--- config.mk ---
export PLATFORM = asap7
export DESIGN_NAME = alu_seq_flat
export DESIGN_NICKNAME = d
export VERILOG_FILES = /design/src/rtl/alu_pkg.sv /design/src/rtl/alu_seq_if.sv /design/src/rtl/alu_mul_seq.sv /design/src/rtl/alu_seq.sv /design/src/flat_wrapper.sv
export SDC_FILE = /design/constraint.sdc
export NUM_CORES = 1
export LEC_CHECK = 0
export BUFFER_PORTS_ARGS = -buffer_cell BUFx2_ASAP7_75t_R
export CORE_MARGIN = 2
export CORE_UTILIZATION = 30
export CORNER = WC
export DETAILED_ROUTE_END_ITERATION = 7
export PLACE_DENSITY = 0.5
export SYNTH_ARGS = -nofsm -noshare
export SYNTH_HDL_FRONTEND = slang
export SYNTH_SLANG_ARGS = --single-unit
--- constraint.sdc ---
# times in ps, capacitances in fF
create_clock -name clk -period 1420 [get_ports clk]
set_input_delay 213 -clock clk [delete_from_list [all_inputs] [get_ports clk]]
set_output_delay 213 -clock clk [all_outputs]
set_load 10 [all_outputs]
--- src/rtl/alu_pkg.sv ---
// Shared opcode encodings and multiplier FSM state type for the sequential ALU.
package alu_pkg;

    localparam int unsigned OP_PASS = 0;
    localparam int unsigned OP_ADD  = 1;
    localparam int unsigned OP_SUB  = 2;
    localparam int unsigned OP_AND  = 3;
    localparam int unsigned OP_OR   = 4;
    localparam int unsigned OP_XOR  = 5;
    localparam int unsigned OP_NOT  = 6;
    localparam int unsigned OP_SHL  = 7;
    localparam int unsigned OP_SHR  = 8;
    localparam int unsigned OP_MUL  = 9;

    typedef enum logic {
        S_IDLE = 1'b0,
        S_MUL  = 1'b1
    } mul_state_e;

endpackage

--- src/rtl/alu_seq_if.sv ---
// ALU request/result bus.
//  master: drives operands, opcode and alu_ena; observes result, flags, busy, done.
//  slave : the ALU side.
interface alu_seq_if #(
    parameter int unsigned WIDTH = 8,
    parameter int unsigned OPW   = 4
) ();

    logic [WIDTH-1:0] data;
    logic [WIDTH-1:0] accum;
    logic [OPW-1:0]   opcode;
    logic             alu_ena;
    logic [WIDTH-1:0] alu_out;
    logic             zero;
    logic             carry;
    logic             neg;
    logic             busy;
    logic             done;

    modport master (
        output data, accum, opcode, alu_ena,
        input  alu_out, zero, carry, neg, busy, done
    );

    modport slave (
        input  data, accum, opcode, alu_ena,
        output alu_out, zero, carry, neg, busy, done
    );

endinterface

--- src/rtl/alu_mul_seq.sv ---
// Shift-add unsigned multiplier, one multiplier bit per cycle.
//  clk, rst   : clock, synchronous active-high reset (aborts a running multiply)
//  start      : load a/b and begin; honoured only while idle
//  a, b       : multiplicand / multiplier
//  busy       : multiply in progress
//  last_c     : final iteration happens at the coming edge
//  product_c  : full 2*WIDTH product, valid while last_c is high
module alu_mul_seq
    import alu_pkg::*;
#(
    parameter int unsigned WIDTH = 8
) (
    input  logic               clk,
    input  logic               rst,
    input  logic               start,
    input  logic [WIDTH-1:0]   a,
    input  logic [WIDTH-1:0]   b,
    output logic               busy,
    output logic               last_c,
    output logic [2*WIDTH-1:0] product_c
);

    localparam int unsigned CNT_W = $clog2(WIDTH) + 1;
    localparam int unsigned PW    = 2 * WIDTH;

    mul_state_e       state_q, state_d;
    logic [CNT_W-1:0] cnt_q, cnt_d;
    logic [PW-1:0]    mcand_q, mcand_d;
    logic [PW-1:0]    prod_q, prod_d;
    logic [WIDTH-1:0] mplier_q, mplier_d;

    // State and datapath registers.
    always_ff @(posedge clk) begin
        if (rst) begin
            state_q  <= S_IDLE;
            cnt_q    <= '0;
            mcand_q  <= '0;
            prod_q   <= '0;
            mplier_q <= '0;
        end else begin
            state_q  <= state_d;
            cnt_q    <= cnt_d;
            mcand_q  <= mcand_d;
            prod_q   <= prod_d;
            mplier_q <= mplier_d;
        end
    end

    // Next-state and iteration datapath.
    always_comb begin
        state_d  = state_q;
        cnt_d    = cnt_q;
        mcand_d  = mcand_q;
        prod_d   = prod_q;
        mplier_d = mplier_q;
        last_c   = 1'b0;
        case (state_q)
            S_IDLE: begin
                if (start) begin
                    state_d  = S_MUL;
                    cnt_d    = '0;
                    mcand_d  = PW'(a);
                    mplier_d = b;
                    prod_d   = '0;
                end
            end
            S_MUL: begin
                if (mplier_q[0]) begin
                    prod_d = prod_q + mcand_q;
                end
                mcand_d  = mcand_q << 1;
                mplier_d = mplier_q >> 1;
                cnt_d    = cnt_q + CNT_W'(1);
                if (cnt_q == CNT_W'(WIDTH - 1)) begin
                    last_c  = 1'b1;
                    state_d = S_IDLE;
                end
            end
            default: state_d = S_IDLE;
        endcase
        // Only meaningful with last_c: includes the final partial product.
        product_c = prod_d;
    end

    assign busy = (state_q == S_MUL);

endmodule

--- src/rtl/alu_seq.sv ---
// Accumulator ALU with registered result, zero/carry/negative flags and a
// multi-cycle multiply behind a start/busy/done handshake.
//  clk, rst : clock, synchronous active-high reset
//  bus      : slave side of alu_seq_if (operands, opcode, alu_ena in;
//             alu_out, zero, carry, neg, busy, done out)
module alu_seq
    import alu_pkg::*;
#(
    parameter int unsigned WIDTH = 8,
    parameter int unsigned OPW   = 4
) (
    input  logic       clk,
    input  logic       rst,
    alu_seq_if.slave   bus
);

    logic [WIDTH-1:0]   out_q;
    logic               zero_q, carry_q, neg_q, done_q;

    logic               mul_busy, mul_last_c;
    logic [2*WIDTH-1:0] product_c;

    logic               accept_c, op_mul_c;
    logic [WIDTH:0]     sum_c, diff_c;
    logic [WIDTH-1:0]   res_c;
    logic               cry_c, wr_c;
    logic [WIDTH-1:0]   wr_val_c;
    logic               wr_cry_c, wr_en_c, done_d_c;

    assign accept_c = bus.alu_ena && !mul_busy;
    assign op_mul_c = (bus.opcode == OPW'(OP_MUL));

    alu_mul_seq #(.WIDTH(WIDTH)) u_mul (
        .clk       (clk),
        .rst       (rst),
        .start     (accept_c && op_mul_c),
        .a         (bus.accum),
        .b         (bus.data),
        .busy      (mul_busy),
        .last_c    (mul_last_c),
        .product_c (product_c)
    );

    assign sum_c  = {1'b0, bus.accum} + {1'b0, bus.data};
    assign diff_c = {1'b0, bus.accum} - {1'b0, bus.data};

    // Single-cycle opcode decode; wr_c low for MUL and undefined opcodes.
    always_comb begin
        res_c = out_q;
        cry_c = 1'b0;
        wr_c  = 1'b1;
        case (bus.opcode)
            OPW'(OP_PASS): res_c = bus.data;
            OPW'(OP_ADD):  begin res_c = sum_c[WIDTH-1:0];  cry_c = sum_c[WIDTH];  end
            OPW'(OP_SUB):  begin res_c = diff_c[WIDTH-1:0]; cry_c = diff_c[WIDTH]; end
            OPW'(OP_AND):  res_c = bus.accum & bus.data;
            OPW'(OP_OR):   res_c = bus.accum | bus.data;
            OPW'(OP_XOR):  res_c = bus.accum ^ bus.data;
            OPW'(OP_NOT):  res_c = ~bus.accum;
            OPW'(OP_SHL):  begin res_c = {bus.accum[WIDTH-2:0], 1'b0}; cry_c = bus.accum[WIDTH-1]; end
            OPW'(OP_SHR):  begin res_c = {1'b0, bus.accum[WIDTH-1:1]}; cry_c = bus.accum[0]; end
            default:       wr_c = 1'b0;
        endcase
    end

    // Write-back select: multiply completion and accepts are mutually exclusive via busy.
    always_comb begin
        wr_en_c  = 1'b0;
        wr_val_c = product_c[WIDTH-1:0];
        wr_cry_c = |product_c[2*WIDTH-1:WIDTH];
        done_d_c = mul_last_c;
        if (mul_last_c) begin
            wr_en_c = 1'b1;
        end else if (accept_c && !op_mul_c) begin
            wr_en_c  = wr_c;
            wr_val_c = res_c;
            wr_cry_c = cry_c;
            done_d_c = 1'b1;
        end
    end

    // Result, flag and done registers.
    always_ff @(posedge clk) begin
        if (rst) begin
            out_q   <= '0;
            zero_q  <= 1'b1;
            carry_q <= 1'b0;
            neg_q   <= 1'b0;
            done_q  <= 1'b0;
        end else begin
            done_q <= done_d_c;
            if (wr_en_c) begin
                out_q   <= wr_val_c;
                zero_q  <= (wr_val_c == '0);
                carry_q <= wr_cry_c;
                neg_q   <= wr_val_c[WIDTH-1];
            end
        end
    end

    assign bus.alu_out = out_q;
    assign bus.zero    = zero_q;
    assign bus.carry   = carry_q;
    assign bus.neg     = neg_q;
    assign bus.done    = done_q;
    assign bus.busy    = mul_busy;

endmodule

--- src/flat_wrapper.sv ---
// flat-port wrapper written by rule: the top's interface ports become plain ports
module alu_seq_flat import alu_pkg::*;
#(
    parameter int unsigned WIDTH = 8,
    parameter int unsigned OPW   = 4
)
  (clk, rst, bus_data, bus_accum, bus_opcode, bus_alu_ena, bus_alu_out, bus_zero, bus_carry, bus_neg, bus_busy, bus_done);
  alu_seq_if #(.WIDTH(WIDTH), .OPW(OPW)) bus_i ();
  input  logic clk;
  input  logic rst;
  input wire logic [$bits(bus_i.data)-1:0] bus_data;
  input wire logic [$bits(bus_i.accum)-1:0] bus_accum;
  input wire logic [$bits(bus_i.opcode)-1:0] bus_opcode;
  input wire logic [$bits(bus_i.alu_ena)-1:0] bus_alu_ena;
  output wire logic [$bits(bus_i.alu_out)-1:0] bus_alu_out;
  output wire logic [$bits(bus_i.zero)-1:0] bus_zero;
  output wire logic [$bits(bus_i.carry)-1:0] bus_carry;
  output wire logic [$bits(bus_i.neg)-1:0] bus_neg;
  output wire logic [$bits(bus_i.busy)-1:0] bus_busy;
  output wire logic [$bits(bus_i.done)-1:0] bus_done;
  assign bus_i.data = bus_data;
  assign bus_i.accum = bus_accum;
  assign bus_i.opcode = bus_opcode;
  assign bus_i.alu_ena = bus_alu_ena;
  assign bus_alu_out = bus_i.alu_out;
  assign bus_zero = bus_i.zero;
  assign bus_carry = bus_i.carry;
  assign bus_neg = bus_i.neg;
  assign bus_busy = bus_i.busy;
  assign bus_done = bus_i.done;
  alu_seq #(.WIDTH(WIDTH), .OPW(OPW)) u_core (.clk(clk), .rst(rst), .bus(bus_i));
endmodule
# After elaboration in Yosys (flattened, before gate mapping)
# Cells that the tools add are included.
totals:
  regBits: 57
  inputBits: 23
  output_inout_bits: 13
  wordCells: 64
op_classes:
  bitwise: 5
  mux: 25
  reduce_logical: 9
  add_sub_neg: 4
  eq_ne: 11
op_table:
  columns: ["op", "count"]
  rows:
  - ["$pmux 8 s9", 1]
  - ["$pmux 16 s2", 2]
  - ["$mux 16", 3]
  - ["$mux 8", 3]
  - ["$eq 4x3->1 const B", 5]
  - ["$add 16x16->16", 1]
  - ["$pmux 8 s2", 1]
  - ["$mux 1", 11]
  - ["$add 8x8->9", 1]
  - ["$reduce_or 9->1", 1]
  - ["$sub 8x8->9", 1]
  - ["$and 8x8->8", 1]
  - ["$eq 4x2->1 const B", 2]
  - ["$eq 4x4->1 const B", 2]
  - ["$logic_not 8->1", 1]
  - ["$not 8->8", 1]
  - ["$or 8x8->8", 1]
  - ["$pmux 4 s2", 1]
  - ["$reduce_or 8->1", 1]
  - ["$xor 8x8->8", 1]
  - ["$add 4x1->4 const B", 1]
  - ["$eq 4x1->1 const B", 1]
  - ["$logic_not 4->1", 1]
  - ["$mux 4", 1]
  - ["other kinds (6)", 9]

# Depth between registers and ports, before layout
# Gate-level depths: netlist of the first run.
depth:
  ltp_word: 8
  mapped_depth: 13
  mapped_depth_nobuf: 12

# Cells and area by module
# Synthesis of the first run repeated with hierarchy kept, for this count alone.
unflattened:
  hier_cells: 690
  area_unflattened_um2: 81.910
modules_own_cells:
  columns: ["module", "area_each_um2", "instances", "cells_per_inst", "seq_area_each_um2"]
  rows:
  - ["alu_mul_seq", 49.003, 1, 386, 13.122]
  - ["alu_seq", 32.907, 1, 304, 3.208]

# Least setup slack after synthesis of the first run
# Ideal clock, no wire load.
synth_path:
  path_type: "in2reg"
  start: "input bus_data[0]"
  end: "register u_core.zero_q, in the netlist u_core.bus.zero"
  required_time_ps: 1390.0
  setup_time_ps: 30.0
  setup_slack_ps: 664.4
  arrival_ps: 725.6
  n_path_buf: 1
  path_stages: 13
  path_cell_list: "BUFx2 AND2x2 FAx1 INVx1 MAJx2 AO221x1 AND2x2 XNOR2x2 OA211x2 AO21x1 AO32x1 AND5x1 AO221x1"
synth_via:
  elab_chain_len: 5
  elab_cells_between_ends: 9
  classes_between: "add/sub: 2; mux: 3; bitwise: 3; reduce/logical: 1"
synth_rtl:
  columns: ["item", "line_no", "text"]
  rows:
  - ["start, declared", "flat_wrapper.sv:11", "input wire logic [$bits(bus_i.data)-1:0] bus_data;"]
  - ["$sub 8x8->9, or another cell as far along", "alu_seq.sv:45", "assign diff_c = {1'b0, bus.accum} - {1'b0, bus.data};"]
  - ["$pmux 8 s9 (*)", "alu_seq.sv:52", "case (bus.opcode)"]
  - ["$mux 8 (*)", "alu_seq.sv:74", "end else if (accept_c && !op_mul_c) begin"]
  - ["$mux 8 (*)", "alu_seq.sv:72", "if (mul_last_c) begin"]
  - ["$logic_not 8->1 (*)", "alu_seq.sv:94", "zero_q <= (wr_val_c == '0);"]
  - ["end signal, assigned", "alu_seq.sv:94", null]
  - ["end, declared", "alu_seq.sv:18", "logic zero_q, carry_q, neg_q, done_q;"]
# Every way passes the cells marked *; elsewhere a longest branch is shown, timed or not.
# A chain may end at the register's enable or synchronous reset.

# Worst setup path in the final report of the first run
layout_path:
  start: "input bus_opcode[0]"
  end: "register u_core.zero_q, in the netlist u_core.bus.zero"
layout_via:
  elab_chain_len: 7
  elab_cells_between_ends: 23
  classes_between: "eq/ne: 9; mux: 8; reduce/logical: 6"
layout_rtl:
  columns: ["item", "line_no", "text"]
  rows:
  - ["start, declared", "flat_wrapper.sv:13", "input wire logic [$bits(bus_i.opcode)-1:0] bus_opcode;"]
  - ["$eq 4x4->1", "alu_seq.sv:31", "assign op_mul_c = (bus.opcode == OPW'(OP_MUL));"]
  - ["$logic_and 1x1->1", "alu_seq.sv:36", ".start (accept_c && op_mul_c),"]
  - ["$mux 16", "alu_mul_seq.sv:59", "if (start) begin"]
  - ["$pmux 16 s2", "alu_mul_seq.sv:57", "case (state_q)"]
  - ["$mux 8", "alu_seq.sv:74", null]
  - ["$mux 8", "alu_seq.sv:72", null]
  - ["$logic_not 8->1", "alu_seq.sv:94", null]
# Several ways; a longest one is shown, not always the timed one.

==> results of run 1 <==
-- area by class of cell --
class / count / share of cell area
clock buffer: 5 / 0.00640
clock inverter: 3 / 0.00695
inverter: 61 / 0.0338
multi-input combinational: 473 / 0.668
sequential: 56 / 0.205
tap: 116 / 0.0424
timing repair buffer: 41 / 0.0375
-- power breakdown --
part	internal, mW	switching, mW
Combinational	0.0100	0.0133
Sequential	0.0377	0.000734
Clock	0.00656	0.0140
-- routing by layer --
layer / global-route usage / wire length [um]
M2: 0.125 / 780
M3: 0.110 / 902
M4: 0.0121 / 118
M5: 0.0107 / 34
M6: 0 / 0
M7: 0 / 0
-- cell families after synthesis --
| logic type | Yosys count |
|---|---|
| fa+ha+maj | 23 |
| flops | 56 |
| xor+xnor | 40 |
| simple gates | 222 |
| buf+inv | 114 |
| compound gates | 188 |
-- placed cells by master, fill, tap and decap left out, types with 13 or more instances in the layout --
master    instances
XNOR2x2          19
OR2x2            25
MAJx2            20
AOI211x1         22
INVx1            59
BUFx2            41
AO221x1          18
AO21x1           30
NOR2x1           44
AND3x1           22
OR3x1            28
DFFHQNx1         55
OA211x2          28
OA21x2           31
AOI21x1          14
OR4x1            13
NAND2x1          35
XOR2x2           21
AND2x2           44
-- through the flow --
stage | total power [mW] | utilization | std cells | area, um^2 | hold WS [ps]
after global routing | 0.0858 | 0.321 | 755 | 79.7 | 83.6
after floorplan | 0.0611 | - | 643 | 76.6 | 80.6
final | 0.0833 | 0.321 | 755 | 79.7 | 76.7
after global placement | 0.0643 | 0.316 | 747 | 78.7 | 83.8
after detailed placement | 0.0644 | 0.316 | 747 | 78.7 | 84.0
after CTS | 0.0840 | 0.321 | 755 | 79.7 | 78.9
-- how the worst max path moves through the flow --
stage,to
floorplan,u_core.bus.zero
global placement,u_core.bus.zero
detailed placement,u_core.bus.zero
CTS,u_core.bus.zero
global route,u_core.bus.zero
finish,u_core.bus.zero
-- flip-flops by register name, indices dropped and copies added, names as in the netlist --
signal                 count
u_core.u_mul.prod_q       16
u_core.u_mul.cnt_q         4
u_core.bus.zero            1
u_core.u_mul.mplier_q      8
u_core.bus.alu_out         7
u_core.bus.neg             1
u_core.u_mul.busy          1
u_core.bus.done            1
u_core.bus.carry           1
u_core.u_mul.mcand_q      16
-- worst max-delay path, stage by stage --
cell and delay [ps]:
BUFx2 41, INVx1 33, OR5x1 74, BUFx2 75, NAND2x1 81, INVx1 65
NOR2x1 26, OA21x2 40, NAND2x1 17, NAND2x1 35, AND5x1 63, AO221x1 36
==> impl_metrics.py, run 1 <==
metrics = {
    "timing": {
        "fin_ws_ps": 681,
        "max_freq_mhz": 1350,
        "drv_slew": 0,
        "skew_ps": 10.6,
        "final_hold_viol_count": 0,
        "period_share": 0.520,
        "slew_headroom": 0.252,
        "setup_tns_ps": 0,
        "report.final.setup_viol": 0,
        "rsz0062_at_grt": "false",
        "worst_slew_pin_slew_ps": 239,
        "min_period_ps": 739,
    },
    "worst_hold_path": {
        "hold_class": "flip-flop to flip-flop",
        "hold_depth": 1,
        "min_from": "u_core.u_mul.mplier_q[5]",
        "holdPathEnd": "u_core.u_mul.mplier_q[4]",
    },
    "cells_and_area": {
        "seq_area_um2": 16.3,
        "fillers": 1181,
        "drive_gt1_frac": 0.399,
        "final_nets": 664,
        "diodes": 0,
        "multi_input_area_um2": 53.3,
        "area_delta_synth_final_pct": 4.15,
    },
    "synthesis": {
        "syn-cell-area_um2": 76.6,
        "async_flop_share": 0,
        "synthCells": 643,
        "yosys.area.top_type": "DFFHQNx1",
        "synth_most_common_cell": "INVx1",
        "synth_seq_area_share": 0.213,
        "synthXorXnorAreaFrac": 0.0838,
        "synth_ff_type": "DFFHQNx1",
        "ys_seq_elements": 56,
        "yosys.area_share.simple": 0.260,
        "yosysWarnings": 1,
        "synthAdderAreaFrac": 0.0423,
        "syn_avg_cell_area_um2": 0.119,
        "synthTopCellsByArea": "DFFHQNx1 (21%), AND2x2 (5.0%), AOI211x1 (5.0%)",
        "ys_types": 38,
        "synth_top_cell_area_share": 0.213,
        "synth_compound_area_frac": 0.310,
        "synth_nets": 669,
        "synth_comb_area_leader": "compound AO/OA/AOI/OAI gates",
        "synth_commonest_cells": "INVx1 (60), DFFHQNx1 (56), BUFx2 (46)",
    },
    "detailed_routing": {
        "dr.pass1.iters": 4,
        "drt_wl_total_um": 1840,
        "avgRoutedWirePerCell_um": 2.43,
        "ant_nets": 0,
        "drtIter0Drc": 176,
        "vias": 5720,
        "drcViolationCount": 0,
        "vias_per_cell": 7.58,
    },
    "clock_tree": {
        "path_clk_slew_ps": 52,
        "clk_latency_ps": 94,
        "cts_tree": "done",
        "cts_sinks": 56,
        "cts.htree.levels": 2,
        "post_cts_resized": 0,
        "cts_setup_buffers": 0,
        "cts_made_buffers": 5,
        "postCtsHoldBufs": 0,
        "root_buffer": "BUFx4",
        "cts_buffer_depth": 2,
    },
    "die": {
        "dieArea_um2": 399,
        "rows": 58,
        "die_h_um": 20.0,
        "num_io_pins": 36,
        "start_util": 0.308,
        "fp.coreArea_um2": 249,
        "die_w_um": 20.0,
    },
    "grt": {
        "grt_pass1_wl_um": 2810,
        "grt_pass1_vias": 5152,
        "grt.total_usage": 0.0534,
        "overflow": 0,
        "grt_start_max_net_pins": 40,
    },
    "placement": {
        "hpwl_um": 1420,
        "dp_slack_ps": 584,
        "io_buffers": 35,
        "gp_congestion": 0.599,
    },
    "worst_setup_path": {
        "endpoint_kind": "flip-flop",
        "ff2ff_setup_slack_ps": 696,
        "cp.arrival_ps": 812,
        "start_kind": "input port",
        "r2r-start": "u_core.u_mul.mcand_q[1]",
        "crit_fanout": 24,
        "required_ps": 1493,
        "critical_path.startpoint": "bus_opcode[0]",
        "path_class": "input port to flip-flop",
        "r2r_cells": 12,
        "r2r-end": "u_core.bus.carry",
    },
    "power_and_ir_drop": {
        "power_leakage_nw": 960,
        "power_density_nw_per_um2": 1040,
        "vdd_drop_max_v": 0.000385,
    },
    "flow_run": {
        "cap_viol_max_count": 0,
    },
    "outcome": {
        "outcome": "complete, no violations",
    },
}
No activity file was read; power rests on OpenSTA's default activity.
==> run 2, diff against run 1 <==
==> constraint.sdc (replaced) <==
# times in ps, capacitances in fF
create_clock -name clk -period 700 [get_ports clk]
set_input_delay 105 -clock clk [delete_from_list [all_inputs] [get_ports clk]]
set_output_delay 105 -clock clk [all_outputs]
set_load 10 [all_outputs]
==> run 2 against run 1 <==
Flip-flop and latch count stayed put. Non-clock buffer count grew 19. Total power grew 100%. Sequential power is 100% higher. Critical path type is now flip-flop to flip-flop. Critical endpoint is now u_core.bus.carry. Highest routed layer unchanged.
==> impl_metrics.py, run 2 (synthesized netlist as in run 1, its figures left out) <==
metrics = {
    "worst_setup_path": {
        "ff2ff_setup_slack_ps": 16,
        "endpoint": "u_core.bus.carry",
        "endpoint_kind": "flip-flop",
        "crit_fanout": 4,
        "path_class": "flip-flop to flip-flop",
        "r2r_cells": 12,
        "critical_path.startpoint": "u_core.u_mul.prod_q[1]",
        "cp.arrival_ps": 778,
        "required_ps": 793,
        "r2r-start": "u_core.u_mul.prod_q[1]",
        "start_kind": "flip-flop",
        "r2r-end": "u_core.bus.carry",
    },
    "cells_and_area": {
        "diodes": 0,
        "fin_util": 0.327,
        "fin_area_um2": 81.3,
        "seq_area_um2": 16.3,
        "area_delta_synth_final_pct": 6.13,
        "mostFrequentLayoutCells": "INVx1 (58), BUFx2 (56), DFFHQNx1 (55), NOR2x1 (44), AND2x2 (44)",
        "fillers": 1169,
        "final_nets": 683,
        "multi_input_area_um2": 53.3,
        "drive_gt1_frac": 0.418,
        "final_common_cell": "INVx1",
        "top_regs": "u_core.u_mul.mcand_q: 16 flops, u_core.u_mul.prod_q: 16 flops, u_core.u_mul.mplier_q: 8 flops",
    },
    "die": {
        "fp.coreArea_um2": 249,
        "rows": 58,
        "die_w_um": 20.0,
        "start_util": 0.308,
        "num_io_pins": 36,
        "die_h_um": 20.0,
        "dieArea_um2": 399,
    },
    "placement": {
        "gp_congestion": 0.597,
        "hpwl_um": 1480,
        "io_buffers": 35,
        "postPlaceCellArea_um2": 80.0,
    },
    "power_and_ir_drop": {
        "power_leakage_nw": 995,
        "power.switching_mw": 0.0575,
        "vdd_drop_max_v": 0.000813,
        "seq_power_share": 0.461,
        "p_int_mw": 0.111,
        "power_frac_clock": 0.250,
        "power_density_nw_per_um2": 2080,
        "comb_power_share": 0.289,
        "swShare": 0.340,
    },
    "grt": {
        "grt_pass1_wl_um": 2900,
        "grt_pass1_vias": 5309,
        "grt.total_usage": 0.0552,
        "grt_start_max_net_pins": 33,
        "overflow": 0,
    },
    "detailed_routing": {
        "avgRoutedWirePerCell_um": 2.46,
        "dr.pass1.iters": 4,
        "drtIter0Drc": 183,
        "vias_per_cell": 7.63,
        "ant_nets": 0,
        "vias": 5906,
        "drcViolationCount": 0,
        "drt_wl_total_um": 1900,
    },
    "timing": {
        "period_share": 0.978,
        "drv_slew": 0,
        "worst_slew_pin_slew_ps": 196,
        "setup_tns_ps": 0,
        "final_hold_viol_count": 0,
        "rsz0062_at_grt": "false",
        "report.final.setup_viol": 0,
        "slew_headroom": 0.388,
        "skew_ps": 10.5,
        "max_freq_mhz": 1460,
        "min_period_ps": 684,
    },
    "clock_tree": {
        "cts_buffer_depth": 2,
        "cts_made_buffers": 5,
        "cts_tree": "done",
        "clk_latency_ps": 93,
        "cts_sinks": 56,
        "cts.htree.levels": 2,
        "path_clk_slew_ps": 55,
        "root_buffer": "BUFx4",
    },
    "worst_hold_path": {
        "hold_class": "flip-flop to flip-flop",
        "hold_depth": 1,
    },
    "outcome": {
        "outcome": "complete, no violations",
    },
    "flow_run": {
        "cap_viol_max_count": 0,
    },
}
==> run 2: power by group through the flow <==
stage	sequential, mW	clock (mW)	combinational, mW
detailed placement	0.0813	0	0.0490
global route	0.0782	0.0452	0.0510
global placement	0.0813	0	0.0490
floorplan	0.0808	0	0.0422
finish	0.0780	0.0422	0.0489
CTS	0.0780	0.0434	0.0491
==> run 2: what timing repair did <==
item | in CTS | in global routing
gates resized for setup | 0 | 1
setup buffers | 0 | 2
setup endpoints to repair | 0 | 1
hold buffers | 0 | 0
==> run 2: per-layer routing <==
| layer | GRT usage | wire [um] |
|---|---|---|
| M3 | 0.112 | 932 |
| M5 | 0.0127 | 40 |
| M6 | 0 | 0 |
| M4 | 0.0107 | 125 |
| M2 | 0.131 | 805 |
| M7 | 0 | 0 |
==> run 2: per-stage QoR <==
stage,power (mW),cells,worst slack [ps],hold slack (ps)
after floorplan,0.123,643,2.57,80.6
after global placement,0.130,764,23.6,83.3
after detailed placement,0.130,764,16.5,82.6
after CTS,0.171,772,10.7,73.6
after global routing,0.174,774,2.39,74.8
final,0.169,774,15.5,72.3
==> run 2: layout make-up <==
type                       count  share of cell area
clock inverter                 3             0.00682
clock buffer                   5             0.00628
inverter                      61              0.0334
timing repair buffer          60              0.0553
multi-input combinational    473               0.655
tap                          116              0.0416
sequential                    56               0.201
==> run 2: worst min path at each step <==
| stage | from | to | slack (ps) |
|---|---|---|---|
| 2_1_floorplan | u_core.u_mul.mplier_q[1] | u_core.u_mul.mplier_q[0] | 81 |
| 5_1_grt | u_core.u_mul.mplier_q[3] | u_core.u_mul.mplier_q[2] | 75 |
| 3_5_place_dp | u_core.u_mul.mplier_q[4] | u_core.u_mul.mplier_q[3] | 83 |
| 6_report | u_core.u_mul.mplier_q[3] | u_core.u_mul.mplier_q[2] | 72 |
| 4_1_cts | u_core.u_mul.mplier_q[3] | u_core.u_mul.mplier_q[2] | 74 |
| 3_3_place_gp | u_core.u_mul.mplier_q[4] | u_core.u_mul.mplier_q[3] | 83 |
==> run 2: worst max-delay path, cell delays in order, from the launching register on <==
cell and delay (ps):
DFFHQNx1 106, INVx2 24, FAx1 40, MAJx2 58, OA211x2 55, OR4x1 78
AND5x1 51, OA21x2 39, AO21x1 37, OR3x1 46, OR4x1 55, OR4x1 52
AO32x1 43
